### config.mk
export PLATFORM = asap7
export DESIGN_NAME = delta_demod
export DESIGN_NICKNAME = d
export VERILOG_FILES = /design/src/rtl/delta_demod.sv
export SDC_FILE = /design/constraint.sdc
export NUM_CORES = 1
export LEC_CHECK = 0
export BUFFER_PORTS_ARGS = -buffer_cell BUFx2_ASAP7_75t_R
export CORE_MARGIN = 1
export CORE_UTILIZATION = 42
export CORNER = BC
export CTS_BUF_LIST = BUFx8_ASAP7_75t_R
export DETAILED_ROUTE_END_ITERATION = 10
export GPL_TIMING_DRIVEN = 0
export HOLD_SLACK_MARGIN = 8.0
export PLACE_DENSITY_LB_ADDON = 0.2
export SLEW_MARGIN = 20
export SYNTH_ARGS = -nofsm -noshare
export SYNTH_HDL_FRONTEND = slang
export SYNTH_SLANG_ARGS = --single-unit
export TNS_END_PERCENT = 20
### constraint.sdc
# times in ps, capacitances in fF
create_clock -name CLK100MHZ -period 180 [get_ports CLK100MHZ]
set_input_delay 18 -clock CLK100MHZ [delete_from_list [all_inputs] [get_ports CLK100MHZ]]
set_output_delay 18 -clock CLK100MHZ [all_outputs]
set_load 3 [all_outputs]
### src/rtl/delta_demod.sv
// Delta-stream demodulator: integrates one delta bit per strobe into a saturating
// accumulator and emits FRAME_LEN samples per frame. Optional macro: ADAPTIVE_STEP_EN.
module delta_demod #(
  parameter int unsigned WIDTH     = 8,
  parameter int unsigned FRAME_LEN = 8,
  parameter int unsigned INIT      = 0,
  parameter int unsigned STEP      = 1,
  parameter int unsigned STEP_MAX  = 8
) (
  input  logic             CLK100MHZ,
  input  logic             CPU_RESETN,
  input  logic             frame_start,
  input  logic             bit_in,
  input  logic             bit_valid,
  output logic [WIDTH-1:0] sample_out,
  output logic             sample_valid,
  output logic             frame_done,
  output logic             frame_abort,
  output logic             busy
);

  localparam int unsigned CW = $clog2(FRAME_LEN + 1);

  typedef enum logic {IDLE, RUN} state_t;

  if (FRAME_LEN < 2 || STEP_MAX < STEP) begin : g_cfg_err
    $error("delta_demod: FRAME_LEN must be >= 2 and STEP_MAX >= STEP");
  end

  state_t           state_q, state_d;
  logic [WIDTH-1:0] acc_q, acc_d, acc_base;
  logic [CW-1:0]    cnt_q, cnt_d, cnt_base;
  logic [WIDTH-1:0] sample_d;
  logic             sv_d, fd_d, fa_d;
  logic [WIDTH-1:0] applied_step;

`ifdef ADAPTIVE_STEP_EN
  localparam logic [WIDTH:0] STEP_MAX_W = (WIDTH+1)'(STEP_MAX);

  logic [WIDTH-1:0] step_q, step_d, step_base, step_n;
  logic [1:0]       run_q, run_d, run_base, run_n;
  logic             prev_q, prev_d;
  logic [WIDTH:0]   dbl;
`endif

  // Add or subtract one step at WIDTH+1 bits and clamp to the unsigned range.
  function automatic logic [WIDTH-1:0] integrate(input logic [WIDTH-1:0] a,
                                                 input logic [WIDTH-1:0] s,
                                                 input logic             up);
    logic [WIDTH:0] r;
    if (up) begin
      r = {1'b0, a} + {1'b0, s};
      return r[WIDTH] ? {WIDTH{1'b1}} : r[WIDTH-1:0];
    end else begin
      r = {1'b0, a} - {1'b0, s};
      return r[WIDTH] ? {WIDTH{1'b0}} : r[WIDTH-1:0];
    end
  endfunction

  always_comb begin
    state_d      = state_q;
    acc_d        = acc_q;
    cnt_d        = cnt_q;
    sample_d     = sample_out;
    sv_d         = 1'b0;
    fd_d         = 1'b0;
    fa_d         = 1'b0;
    acc_base     = acc_q;
    cnt_base     = cnt_q;
    applied_step = WIDTH'(STEP);
`ifdef ADAPTIVE_STEP_EN
    step_d       = step_q;
    run_d        = run_q;
    prev_d       = prev_q;
    step_base    = step_q;
    run_base     = run_q;
    step_n       = step_q;
    run_n        = 2'd0;
    dbl          = '0;
`endif

    // A frame_start always restarts; in RUN it also reports the abort.
    if (frame_start) begin
      fa_d     = (state_q == RUN);
      state_d  = RUN;
      acc_base = WIDTH'(INIT);
      cnt_base = '0;
      acc_d    = acc_base;
      cnt_d    = '0;
`ifdef ADAPTIVE_STEP_EN
      step_base = WIDTH'(STEP);
      run_base  = 2'd0;
      step_d    = step_base;
      run_d     = 2'd0;
`endif
    end

    if (bit_valid && (frame_start || state_q == RUN)) begin
`ifdef ADAPTIVE_STEP_EN
      // Same polarity as the previous bit keeps the grown step; otherwise fall back.
      if (cnt_base != '0 && bit_in == prev_q) begin
        applied_step = step_base;
        step_n       = step_base;
        run_n        = run_base + 2'd1;
      end else begin
        applied_step = WIDTH'(STEP);
        step_n       = WIDTH'(STEP);
        run_n        = 2'd1;
      end
      if (run_n == 2'd3) begin
        dbl    = {step_n, 1'b0};
        step_n = (dbl > STEP_MAX_W) ? STEP_MAX_W[WIDTH-1:0] : dbl[WIDTH-1:0];
        run_n  = 2'd0;
      end
      step_d = step_n;
      run_d  = run_n;
      prev_d = bit_in;
`endif
      acc_d    = integrate(acc_base, applied_step, bit_in);
      sample_d = acc_d;
      sv_d     = 1'b1;
      cnt_d    = cnt_base + CW'(1);
      if (cnt_d == CW'(FRAME_LEN)) begin
        fd_d    = 1'b1;
        state_d = IDLE;
        cnt_d   = '0;
      end
    end
  end

  always_ff @(posedge CLK100MHZ or negedge CPU_RESETN) begin
    if (!CPU_RESETN) begin
      state_q      <= IDLE;
      acc_q        <= WIDTH'(INIT);
      cnt_q        <= '0;
      sample_out   <= '0;
      sample_valid <= 1'b0;
      frame_done   <= 1'b0;
      frame_abort  <= 1'b0;
    end else begin
      state_q      <= state_d;
      acc_q        <= acc_d;
      cnt_q        <= cnt_d;
      sample_out   <= sample_d;
      sample_valid <= sv_d;
      frame_done   <= fd_d;
      frame_abort  <= fa_d;
    end
  end

`ifdef ADAPTIVE_STEP_EN
  always_ff @(posedge CLK100MHZ or negedge CPU_RESETN) begin
    if (!CPU_RESETN) begin
      step_q <= WIDTH'(STEP);
      run_q  <= 2'd0;
      prev_q <= 1'b0;
    end else begin
      step_q <= step_d;
      run_q  <= run_d;
      prev_q <= prev_d;
    end
  end
`endif

  assign busy = (state_q == RUN);

endmodule

---- Word level (Yosys, flattened, before mapping) ----
Cells that the tools add are included.
word-level totals
  bits in registers ....................... 24
  output and inout bits ................... 12
cells by class
  eq/ne operators ......................... 1
  multiplexer cells ....................... 15
  add/subtract/negate cells ............... 3
  reduce and logical (&&, ||, !) cells .... 2
operator list
  cell                                                                 number
  8-bit two-way mux                                                    5
  4-bit two-way mux                                                    3
  8-bit by 1-bit adder with 9-bit output (second input constant)       1
  8-bit by 1-bit subtractor with 9-bit output (second input constant)  1
  1-bit two-way mux                                                    7
  4-bit by 1-bit adder with 4-bit output (second input constant)       1
  4-bit equality test (second input constant)                          1
  1-bit logical AND                                                    1
  1-bit logical OR                                                     1

---- Depth between registers and ports, before layout ----
Gate-level depths: netlist of run 1.
  depth in word-level cells ............... 5
  gate-level depth with buffers ........... 6
  gate-level depth less buffers ........... 5

---- Worst setup path after synthesis of run 1 ----
Ideal clock, no wire load.
  kind .................................... register to register
  start ................................... reg acc_q[0]
  end ..................................... reg sample_out[5]
  setup time .............................. 5.6 ps
  path slack .............................. -18.8 ps
  arrival ................................. 193.1 ps
  period minus slack after synthesis ...... 198.8 ps
  stages on the path, launching flop included .. 6
  data required time ...................... 174.4 ps
  path through ............................ DFFASRHQNx1 BUFx6f AND5x2 AOI211x1 OA211x2 OR3x2
between the ends
  cells in the longest elaborated chain, start to end .. 4
  elaborated cells on any way between the ends .. 6
  those cells by class .................... 2 x add/sub; 4 x mux
RTL lines
  what                                                                                                   RTL line  text
  from (decl)                                                                                            31        logic [WIDTH-1:0] acc_q, acc_d, acc_base;
  from (signal assigned)                                                                                 134       acc_q <= WIDTH'(INIT);
  8-bit two-way mux (*)                                                                                  83        if (frame_start) begin
  8-bit by 1-bit subtractor with 9-bit output or 8-bit by 1-bit adder with 9-bit output (tied branches)  55, 52
  8-bit two-way mux (on tied branches)                                                                   56, 53
  8-bit two-way mux (*)                                                                                  51        if (up) begin
  to (signal assigned)                                                                                   144       sample_out <= sample_d;
  to (decl)                                                                                              15        output logic [WIDTH-1:0] sample_out,
Every way passes the cells marked *; elsewhere a longest branch is shown, timed or not.
A chain may end at the register's enable or synchronous reset.

---- Worst setup path in the final report of run 1 ----
  start ................................... reg acc_q[1]
  end ..................................... reg sample_out[5]
Same word-level chain as after synthesis.

==> run_results.csv, run 1 <==
group,metric,value,unit
pwr,irDropWorstVdd,0.00463,V
worst_setup_path,rrSetupSlack,-2,ps
timing,slew_headroom,78.4,%
synthesis,synth-seq-cells,24,
clocking,cts_made_buffers,3,
finish,layout.nets,228,
placement,place_congestion,0.496,
synthesis,ys_types,37,
finish,synthToLayoutAreaGrowth,26.1,%
placement,dp_hpwl,308,um
synthesis,syn_area,23.6,um2
synthesis,async_flop_share,100,%
finish,drive_gt1_share,44.1,%
worst_setup_path,crit_required,211,ps
worst_setup_path,r2r_cells,6,
global_routing,overflow,0,
floorplan,initial_core_util,43.5,%
floorplan,dieArea,90.3,um2
synthesis,ys.warnings.count,1,
worst_setup_path,slowest_delay,43,ps
global_routing,first_global_vias,1600,
route,routedWlPerCell,1.65,um
global_routing,grt_pass1_wl,725,um
timing,tightest_slew,69.0,ps
floorplan,core_area,54.3,um2
timing,layout_setup_ws,-2.45,ps
floorplan,io_pins,17,
timing,fin_crit_sh,101,%
timing,whs,10.8,ps
worst_setup_path,r2r-start,"acc_q[1]",
route,drcViolationCount,0,
timing,hold_viol_final,0,
worst_setup_path,end_kind,"flop",
route,antenna_left,0,
finish,antenna_cells,0,
floorplan,die_x,9.50,um
worst_setup_path,cp_slowest_cell,"DFFASRHQNx1",
route,drt_iter0_markers,17,
worst_setup_path,worstPathCellList,"BUFx6f -> AND5x2 -> BUFx3 -> XNOR2x2 -> OA211x2 -> OR3x2",
synthesis,synth_ff_type,"DFFASRHQNx1",
timing,finalSetupViolations,8,
run_status,violations,"negative setup slack",
synthesis,yosysSeqAreaShare,38.5,%
timing,skew,1.35,ps
worst_setup_path,arrival,214,ps
synthesis,postSynthCellCount,163,
worst_hold_path,hp-class,"in -> async",
floorplan,dieHeight,9.50,um
worst_setup_path,start_kind,"flop",
finish,postLayoutCoreUtil,54.9,%
placement,preCtsSetupSlack,-35.2,ps
clocking,cts_sinks,24,
clocking,path_clk_slew,14,ps
run_status,outcome,"finished with violations",
global_routing,grt_start_max_net_pins,22,
job,drv_cap,0,
finish,fill_cells,289,
clocking,clk_path_buf_depth,2,
synthesis,syn_avg_cell_area,0.145,um2
pwr,finalPower,0.518,mW
timing,min_period,182,ps
clocking,clk_latency,35,ps
timing,fmax,5.48,GHz
route,wl,456,um
route,viasPerCell,6.12,
clocking,cts_tree,"done",
timing,drv_slew,0,
route,vias,1689,
timing,rsz0062_at_grt,"true",
clocking,htree_levels,1,
floorplan,rows,27,
worst_setup_path,reg2reg_to,"sample_out[5]",
clocking,ctsRootBufferMaster,"BUFx8",
worst_setup_path,critPathMaxFanout,4,
timing,setup_tns,-10.5,ps
worst_setup_path,worstSetupPathType,"reg -> reg",
pwr,leakagePower,15.8,nW
global_routing,track_usage,6.42,%
pwr,powerDensity,17400,nW/um2
route,drtPass1Iterations,2,
placement,port_buffers,16,
## registers in the layout, indices dropped and copies added, names as in the netlist
signal        cells
acc_q             8
sample_out        8
cnt_q             4
busy              1
frame_abort       1
frame_done        1
sample_valid      1
## what timing repair did
action	in CTS	in global routing
hold endpoints to repair	24	0
setup buffers	13	0
pin swaps	7	10
resized for setup	5	0
hold buffers	4	0
endpoints found under the setup margin	16	12
## cells in the final DEF (no fill, tap or decap), types with 5 or more instances in the layout
cell type	Yosys	layout
NOR2x1	5	5
AND2x2	7	7
TIEHIx1	1	24
BUFx3	0	8
AND3x1	6	6
BUFx6f	3	8
XNOR2x2	7	7
BUFx2	7	26
AO21x1	7	7
DFFASRHQNx1	24	24
OR3x1	7	7
OA21x2	9	9
INVx1	24	24
OA22x2	5	5
OAI21x1	5	5
OR2x2	5	5
## how the worst max path moves through the flow
stage                     cells past startpoint  startpoint             to  slack [ps]
after floorplan                               5    acc_q[0]  sample_out[5]         -19
after global placement                        4    acc_q[4]  sample_out[5]         -35
after detailed placement                      4    acc_q[4]  sample_out[5]         -35
after CTS                                     6    acc_q[2]  sample_out[3]          -6
after global routing                          6    acc_q[2]  sample_out[7]          -6
final                                         6    acc_q[1]  sample_out[5]          -2
## worst max-delay path: cells and delay by family (launching register included)
kind / cells / cell delay, ps
AOI/OAI and AO/OA: 1 / 21
xor gates and xnor gates: 1 / 25
buffers and inverters: 2 / 33
DFF: 1 / 43
and+or+nand+nor: 2 / 56
## power by group
part	total [mW]	internal, mW	switching, mW
sequential	0.179	0.168	0.0108
combinational	0.192	0.0995	0.0923
clock	0.147	0.0788	0.0683
## Yosys cell counts (2+ instances only)
cell type    number  area, um2
OR3x1             7      0.612
AND3x1            6      0.525
INVx1            24       1.05
BUFx2             7      0.510
AO21x1            7      0.612
AND2x2            7      0.612
AOI21x1           2      0.233
NOR2x1            5      0.437
NAND2x1           4      0.350
OA21x2            9      0.919
NOR3x1            3      0.481
XNOR2x2           7       1.12
OR4x1             4      0.408
AND5x1            2      0.233
OA22x2            5      0.729
OR3x4             2      0.262
AOI211x1          4      0.700
OR2x2             5      0.437
OAI22x1           2      0.292
DFFASRHQNx1      24       9.10
BUFx6f            3      0.437
OAI21x1           5      0.583
OA31x2            2      0.437
OA211x2           3      0.350
BUFx8             2      0.350
## metrics by stage
step           instance area [um2]  instances
2_1_floorplan                 24.6        186
3_3_place_gp                  27.4        256
3_5_place_dp                  27.4        256
4_1_cts                       29.8        276
5_1_grt                       29.8        276
6_report                      29.8        276
## cells by family (layout without fill, tap and decap cells)
group	count (synthesis)	after routing	share of synthesized area, %
AO/OA/AOI/OAI	44	44	24.6
AND/OR/NAND/NOR	51	51	22.0
flip-flops	24	24	38.5
buffers and inverters	36	72	9.93
XOR/XNOR	7	7	4.75
other	1	24	0.185
## layer usage
layer / GRT usage (%) / vias up / routed length [um]
M1: - / 654 / -
M2: 13.5 / 944 / 168
M3: 14.1 / 80 / 242
M4: 1.47 / 11 / 35
M5: 1.87 / 0 / 10
M6: 0 / 0 / 0
M7: 0 / - / 0
## layout make-up
cell class                 instances  area (um2)  area share, %
inverter                          24        1.05           3.52
multi-input combinational        102        12.3           41.2
clock inverter                     1      0.0729          0.245
tap                               54        1.57           5.28
tie                               24        1.05           3.52
timing repair buffer              33        2.89           9.69
clock buffer                       3       0.525           1.76
sequential                        24        9.10           30.5
buffer                            11        1.25           4.21
No activity file was read; power rests on OpenSTA's default activity.
==> run 2, diff against run 1 <==
- ABC_AREA: unset -> 1
==> run 2 against run 1 <==
  * The run now ends clean
  * Global-route usage fell by 0.69 points
  * Utilization barely moved
  * Total power rose by 6.8%
  * Sequential share of layout area rose by 1.9 points
  * Worst setup slack improved by 7.1 ps
  * Cell count did not move
  * Via count fell by 9.9%
  * Register-to-register slack improved by 7 ps
  * Hold slack got worse by 1.9 ps
  * Non-clock buffer count fell by 11
  * Largest cell class unchanged
  * Highest routed layer unchanged
==> run_results.csv, run 2 <==
group,metric,value,unit
worst_setup_path,start_kind,"flop",
worst_setup_path,crit_required,202,ps
clocking,cts_tree,"done",
finish,final_cell_count_no_fill,276,
timing,finalSetupViolations,0,
pwr,p_sw,0.198,mW
floorplan,initial_core_util,44.0,%
timing,hold_viol_final,0,
finish,synthToLayoutAreaGrowth,24.9,%
placement,preCtsSetupSlack,-8.54,ps
synthesis,synthAdderAreaFrac,0,%
timing,slew_headroom,84.8,%
global_routing,grt_pass1_wl,635,um
worst_hold_path,hp-class,"in -> async",
timing,rsz0062_at_grt,"true",
worst_setup_path,end_kind,"flop",
synthesis,ys_types,26,
timing,drv_slew,0,
pwr,intPower,0.355,mW
timing,layout_setup_ws,4.66,ps
pwr,irDropWorstVdd,0.00375,V
pwr,powerDensity,19700,nW/um2
route,viasPerCell,5.51,
synthesis,synth-seq-cells,24,
timing,fin_crit_sh,97.4,%
finish,final_cell_mix,"INVx1 (27), DFFASRHQNx1 (24), TIEHIx1 (24)",
synthesis,ys.warnings.count,1,
placement,port_buffers,16,
placement,placedCellCount,259,
synthesis,synth_xor_area_share,4.34,%
global_routing,track_usage,5.73,%
worst_setup_path,arrival,198,ps
finish,postLayoutCoreUtil,54.9,%
pwr,p_comb_share,35.7,%
synthesis,synth_common_cells,"INVx1 (28), NAND2x1 (25), DFFASRHQNx1 (24)",
clocking,ctsRootBufferMaster,"BUFx8",
synthesis,synth_comb_area_leader,"simple AND/OR/NAND/NOR gates",
job,drv_cap,0,
clocking,clk_path_buf_depth,2,
floorplan,core_area,51.2,um2
floorplan,dieHeight,9.32,um
clocking,path_clk_slew,14,ps
pwr,p_seq_share,34.2,%
timing,skew,2.24,ps
worst_setup_path,critPathMaxFanout,5,
timing,min_period,175,ps
worst_setup_path,worstSetupPathType,"reg -> reg",
synthesis,syn_area,22.5,um2
synthesis,yosys.area.top_type,"DFFASRHQNx1",
placement,dp_hpwl,286,um
floorplan,rows,26,
finish,reg_top3,"acc_q: 8 flops, sample_out: 8 flops, cnt_q: 4 flops",
global_routing,grt_start_max_net_pins,14,
finish,layout.nets,230,
route,routedWlPerCell,1.38,um
finish,antenna_cells,0,
finish,drive_gt1_share,28.6,%
route,antenna_left,0,
synthesis,synth_top_area_share,40.4,%
pwr,power.clock.fraction,30.1,%
synthesis,synth_ff_type,"DFFASRHQNx1",
floorplan,io_pins,17,
synthesis,synthSimpleGateAreaFrac,25.3,%
route,drcViolationCount,0,
timing,tightest_slew,48.8,ps
clocking,clk_latency,36,ps
finish,final_common_cell,"INVx1",
clocking,htree_levels,1,
clocking,cts_sinks,24,
synthesis,syn_avg_cell_area,0.134,um2
synthesis,synth_compound_gate_area_share,20.5,%
floorplan,dieArea,86.8,um2
placement,place_congestion,0.504,
synthesis,synth_most_common_cell,"INVx1",
floorplan,die_x,9.32,um
synthesis,synthTopCellsByArea,"DFFASRHQNx1 (40%), NAND2x1 (9.7%), NOR2x1 (7.4%)",
route,vias,1521,
route,drt_iter0_markers,16,
clocking,cts_made_buffers,3,
synthesis,postSynthCellCount,168,
timing,setup_tns,0,ps
timing,fmax,5.70,GHz
route,wl,382,um
synthesis,async_flop_share,100,%
run_status,outcome,"finished clean",
route,drtPass1Iterations,4,
pwr,leakagePower,14.3,nW
synthesis,yosysSeqAreaShare,40.4,%
global_routing,first_global_vias,1387,
global_routing,overflow,0,
worst_setup_path,r2r_cells,7,
finish,fill_cells,274,
pwr,swShare,35.7,%
pwr,finalPower,0.553,mW
[run 2: cell count changes in the layout (fill, tap and decap cells not counted), moves of 5 or more]
cell and change:
NAND2x1 +19, OR2x2 -5, NOR2x1 +14, OR3x1 -6, OAI21x1 +5, AO21x1 +8, OA22x2 -5, XNOR2x2 -5
AOI21x1 +7, BUFx6f -7
[run 2: logic make-up (layout without fill, tap and decap cells)]
family,count (synthesis),after routing
compound gates,43,43
xor+xnor,6,6
buf+inv,36,69
flops,24,24
other cells,1,24
simple gates,58,58
[run 2: layer usage]
layer  global-route usage, %  wire (um)  up-vias  share of wire (%)
M2                      13.0        158      855                 41
M7                         0          0        -                  0
M5                      2.01         11        0                2.9
M1                         -          -      604                  -
M6                         0          0        0                  0
M3                      11.3        187       49                 49
M4                      1.78         25       13                6.5
[run 2: what timing repair did]
action | in CTS | in global routing
setup endpoints to repair | 12 | 12
pin swaps | 1 | 8
cloned | 0 | 0
hold buffers | 4 | 0
endpoints found under the hold margin | 25 | 0
resized for setup | 2 | 1
setup buffers | 1 | 8
[run 2: worst paths after layout]
kind                          startpoint             to  slack, ps
setup / recovery                acc_q[0]  sample_out[2]          5
hold / removal                CPU_RESETN           busy          9
setup reg to reg                acc_q[0]  sample_out[2]          5
hold reg to reg            sample_out[7]  sample_out[7]         40
max in group asynchronous     CPU_RESETN       cnt_q[2]        128
min in group CLK100MHZ            bit_in  sample_out[6]         10
[run 2: area by class of cell]
cell class | instances | area, um2 | area share, %
inverters | 32 | 1.52 | 5.40
flip-flops and latches | 24 | 9.10 | 32.4
clock buffers | 4 | 0.700 | 2.49
well taps | 52 | 1.52 | 5.40
plain buffers | 4 | 0.554 | 1.97
repair buffers | 29 | 2.25 | 7.99
multi-input cells | 107 | 11.4 | 40.6
tie cells | 24 | 1.05 | 3.74
[run 2: per-stage QoR]
stage | instance area (um2) | hold WS, ps
global route | 28.1 | 9.95
finish | 28.1 | 8.97
floorplan | 23.5 | 1.10
global placement | 26.2 | 31.9
CTS | 27.4 | 9.03
detailed placement | 26.2 | 31.5
[run 2: power groups by stage]
stage          registers [mW]  logic, mW  clock network (mW)
3_5_place_dp            0.193      0.179                   0
6_report                0.189      0.197               0.166
5_1_grt                 0.191      0.207               0.173
4_1_cts                 0.189      0.185               0.168
3_3_place_gp            0.192      0.178                   0
2_1_floorplan           0.191      0.148                   0
[run 2: critical path, cell delays in order, from the launching register on]
cell and delay (ps):
DFFASRHQNx1 52, AOI21x1 20, NOR2x2 18, NAND2x2 14
OAI21x1 20, NOR2x1 15, OAI21x1 12, NAND2x1 10
==> run 3, diff against run 2 <==
- CORE_UTILIZATION: 42 -> 55
- REMOVE_ABC_BUFFERS: unset -> 1
- SETUP_SLACK_MARGIN: unset -> 15.0
==> run 3 against run 2 <==
  * Combinational power fell by 6%
  * Global-route usage rose by 1.7 points
  * Via count fell by 1.8%
  * Non-clock buffer count fell by 10
  * Cell count fell by 5.8%
  * Count of clock-buffer cells in the layout fell by 1
  * Highest routed layer unchanged
==> run_results.csv, run 3 (same netlist as run 2, synthesis figures left out) <==
group,metric,value,unit
floorplan,dieHeight,8.40,um
run_status,outcome,"finished clean",
timing,setup_tns,0,ps
clocking,cts_tree,"done",
floorplan,initial_core_util,57.3,%
worst_setup_path,reg2reg_to,"sample_out[5]",
global_routing,grt_start_max_net_pins,25,
finish,reg_top3,"acc_q: 8 flops, sample_out: 8 flops, cnt_q: 4 flops",
job,drv_cap,0,
global_routing,grt_pass1_wl,653,um
worst_setup_path,worstPathCellList,"AOI21x1 -> NOR2x2 -> NAND2x2 -> OAI21x1 -> NOR2x1 -> OAI21x1 -> NAND2x1",
worst_hold_path,hold_path.startpoint,"bit_in",
pwr,irDropWorstVdd,0.00657,V
worst_setup_path,r2r_cells,7,
timing,slew_headroom,75.3,%
clocking,path_clk_slew,14,ps
global_routing,first_global_vias,1498,
worst_setup_path,r2r-start,"acc_q[0]",
placement,dp_hpwl,274,um
timing,layout_setup_ws,4.16,ps
worst_setup_path,start_kind,"flop",
floorplan,dieArea,70.5,um2
route,drt_iter0_markers,28,
clocking,htree_levels,1,
route,wl,382,um
timing,finalSetupViolations,0,
finish,synthToLayoutAreaGrowth,19.7,%
worst_hold_path,hp-class,"in -> reg",
route,wl_m2,140,um
finish,layout.nets,220,
clocking,cts_made_buffers,3,
finish,antenna_cells,0,
worst_setup_path,crit_required,202,ps
route,drcViolationCount,0,
route,viasPerCell,5.74,
clocking,clk_latency,36,ps
timing,fmax,5.69,GHz
floorplan,core_area,39.2,um2
floorplan,rows,23,
finish,final_cell_count_no_fill,260,
timing,hold_viol_final,0,
worst_hold_path,hold_depth,4,
worst_setup_path,cp_slowest_cell,"DFFASRHQNx1",
placement,placedCellCount,249,
worst_setup_path,critPathMaxFanout,5,
floorplan,die_x,8.40,um
timing,skew,2.13,ps
worst_setup_path,slowest_delay,52,ps
placement,placed_area,25.5,um2
pwr,leakagePower,13.3,nW
placement,preCtsSetupSlack,-39.8,ps
timing,min_period,176,ps
worst_hold_path,worstHoldEndpoint,"acc_q[6]",
timing,fin_crit_sh,97.7,%
floorplan,io_pins,17,
worst_setup_path,rrSetupSlack,4,ps
timing,tightest_slew,78.9,ps
route,antenna_left,0,
worst_setup_path,path_common_cell,"OAI21x1",
worst_setup_path,end_kind,"flop",
pwr,finalPower,0.523,mW
placement,place_congestion,0.463,
placement,port_buffers,16,
clocking,cts_sinks,24,
route,routedWlPerCell,1.47,um
clocking,ctsRootBufferMaster,"BUFx8",
finish,drive_gt1_share,26.6,%
global_routing,track_usage,7.41,%
pwr,powerDensity,19400,nW/um2
global_routing,overflow,0,
route,drtPass1Iterations,2,
finish,final_common_cell,"INVx1",
route,route.m3.wl,205,um
finish,fill_cells,216,
route,dr_wl_m4,23,um
worst_setup_path,worstSetupPathType,"reg -> reg",
finish,final_cell_mix,"INVx1 (26), DFFASRHQNx1 (24), TIEHIx1 (24)",
route,vias,1493,
clocking,clk_path_buf_depth,2,
timing,drv_slew,0,
worst_setup_path,arrival,198,ps
timing,rsz0062_at_grt,"true",
finish,fin_area,26.9,um2
[run 3: cell count changes in the layout (fill, tap and decap cells not counted)]
cell	change
NAND2x2	+1
BUFx12f	-1
INVx3	+1
INVx2	+1
BUFx2	-4
NOR2x1	-1
BUFx6f	-1
NAND2x1	-1
BUFx8	-1
INVx1	-1
AND2x6	+1
NOR2x2	+1
BUFx3	-4
AND2x4	-1
[run 3: worst max path at each step]
stage / start / end / slack, ps / depth (start not counted)
after global placement: frame_start / cnt_q[2] / -38 / 7
final: acc_q[0] / sample_out[5] / 4 / 7
after CTS: acc_q[0] / sample_out[3] / 5 / 7
after global routing: acc_q[0] / sample_out[3] / -2 / 7
after detailed placement: frame_start / cnt_q[2] / -40 / 7
after floorplan: busy / cnt_q[2] / -2 / 5
[run 3: per-stage QoR]
step	hold slack [ps]	utilization (%)
3_3_place_gp	31.5	64.9
4_1_cts	8.37	68.5
5_1_grt	9.17	68.6
6_report	8.72	68.6
2_1_floorplan	1.10	-
3_5_place_dp	31.4	64.9
[run 3: layout make-up]
| cell class | instances | area (um2) | area share [%] |
|---|---|---|---|
| tap | 46 | 1.34 | 4.98 |
| inverter | 32 | 1.53 | 5.68 |
| tie | 24 | 1.05 | 3.90 |
| clock buffer | 3 | 0.525 | 1.95 |
| multi-input combinational | 107 | 11.6 | 42.9 |
| timing repair buffer | 23 | 1.75 | 6.50 |
| sequential | 24 | 9.10 | 33.8 |
| clock inverter | 1 | 0.0729 | 0.271 |
[run 3: timing repair]
item / CTS / global route
gates resized for setup: 5 / 2
pin swaps: 6 / 11
hold endpoints to repair: 24 / 0
setup buffers: 5 / 0
hold buffers: 2 / 0
endpoints found under the setup margin: 22 / 20
[run 3: critical path: cells and delay by family, from the launching register on]
kind	cells	cell delay (ps)
DFF	1	52
and+or+nand+nor	4	56
AOI/OAI and AO/OA	3	51
[run 3: per-layer routing]
metal / GRT usage, % / part of all wire [%] / vias to the layer above
M1: - / - / 584
M2: 15.3 / 37 / 831
M3: 16.5 / 54 / 63
M4: 2.10 / 6.0 / 15
M5: 2.02 / 3.1 / 0
M6: 0 / 0 / 0
M7: 0 / 0 / -
[run 3: power breakdown]
part           internal (mW)  total (mW)  switching, mW  leakage, nW
clock network         0.0788       0.147         0.0678        0.506
logic                 0.0746       0.186          0.112         10.3
registers              0.171       0.191         0.0195         2.58
total                  0.324       0.523          0.199         13.3
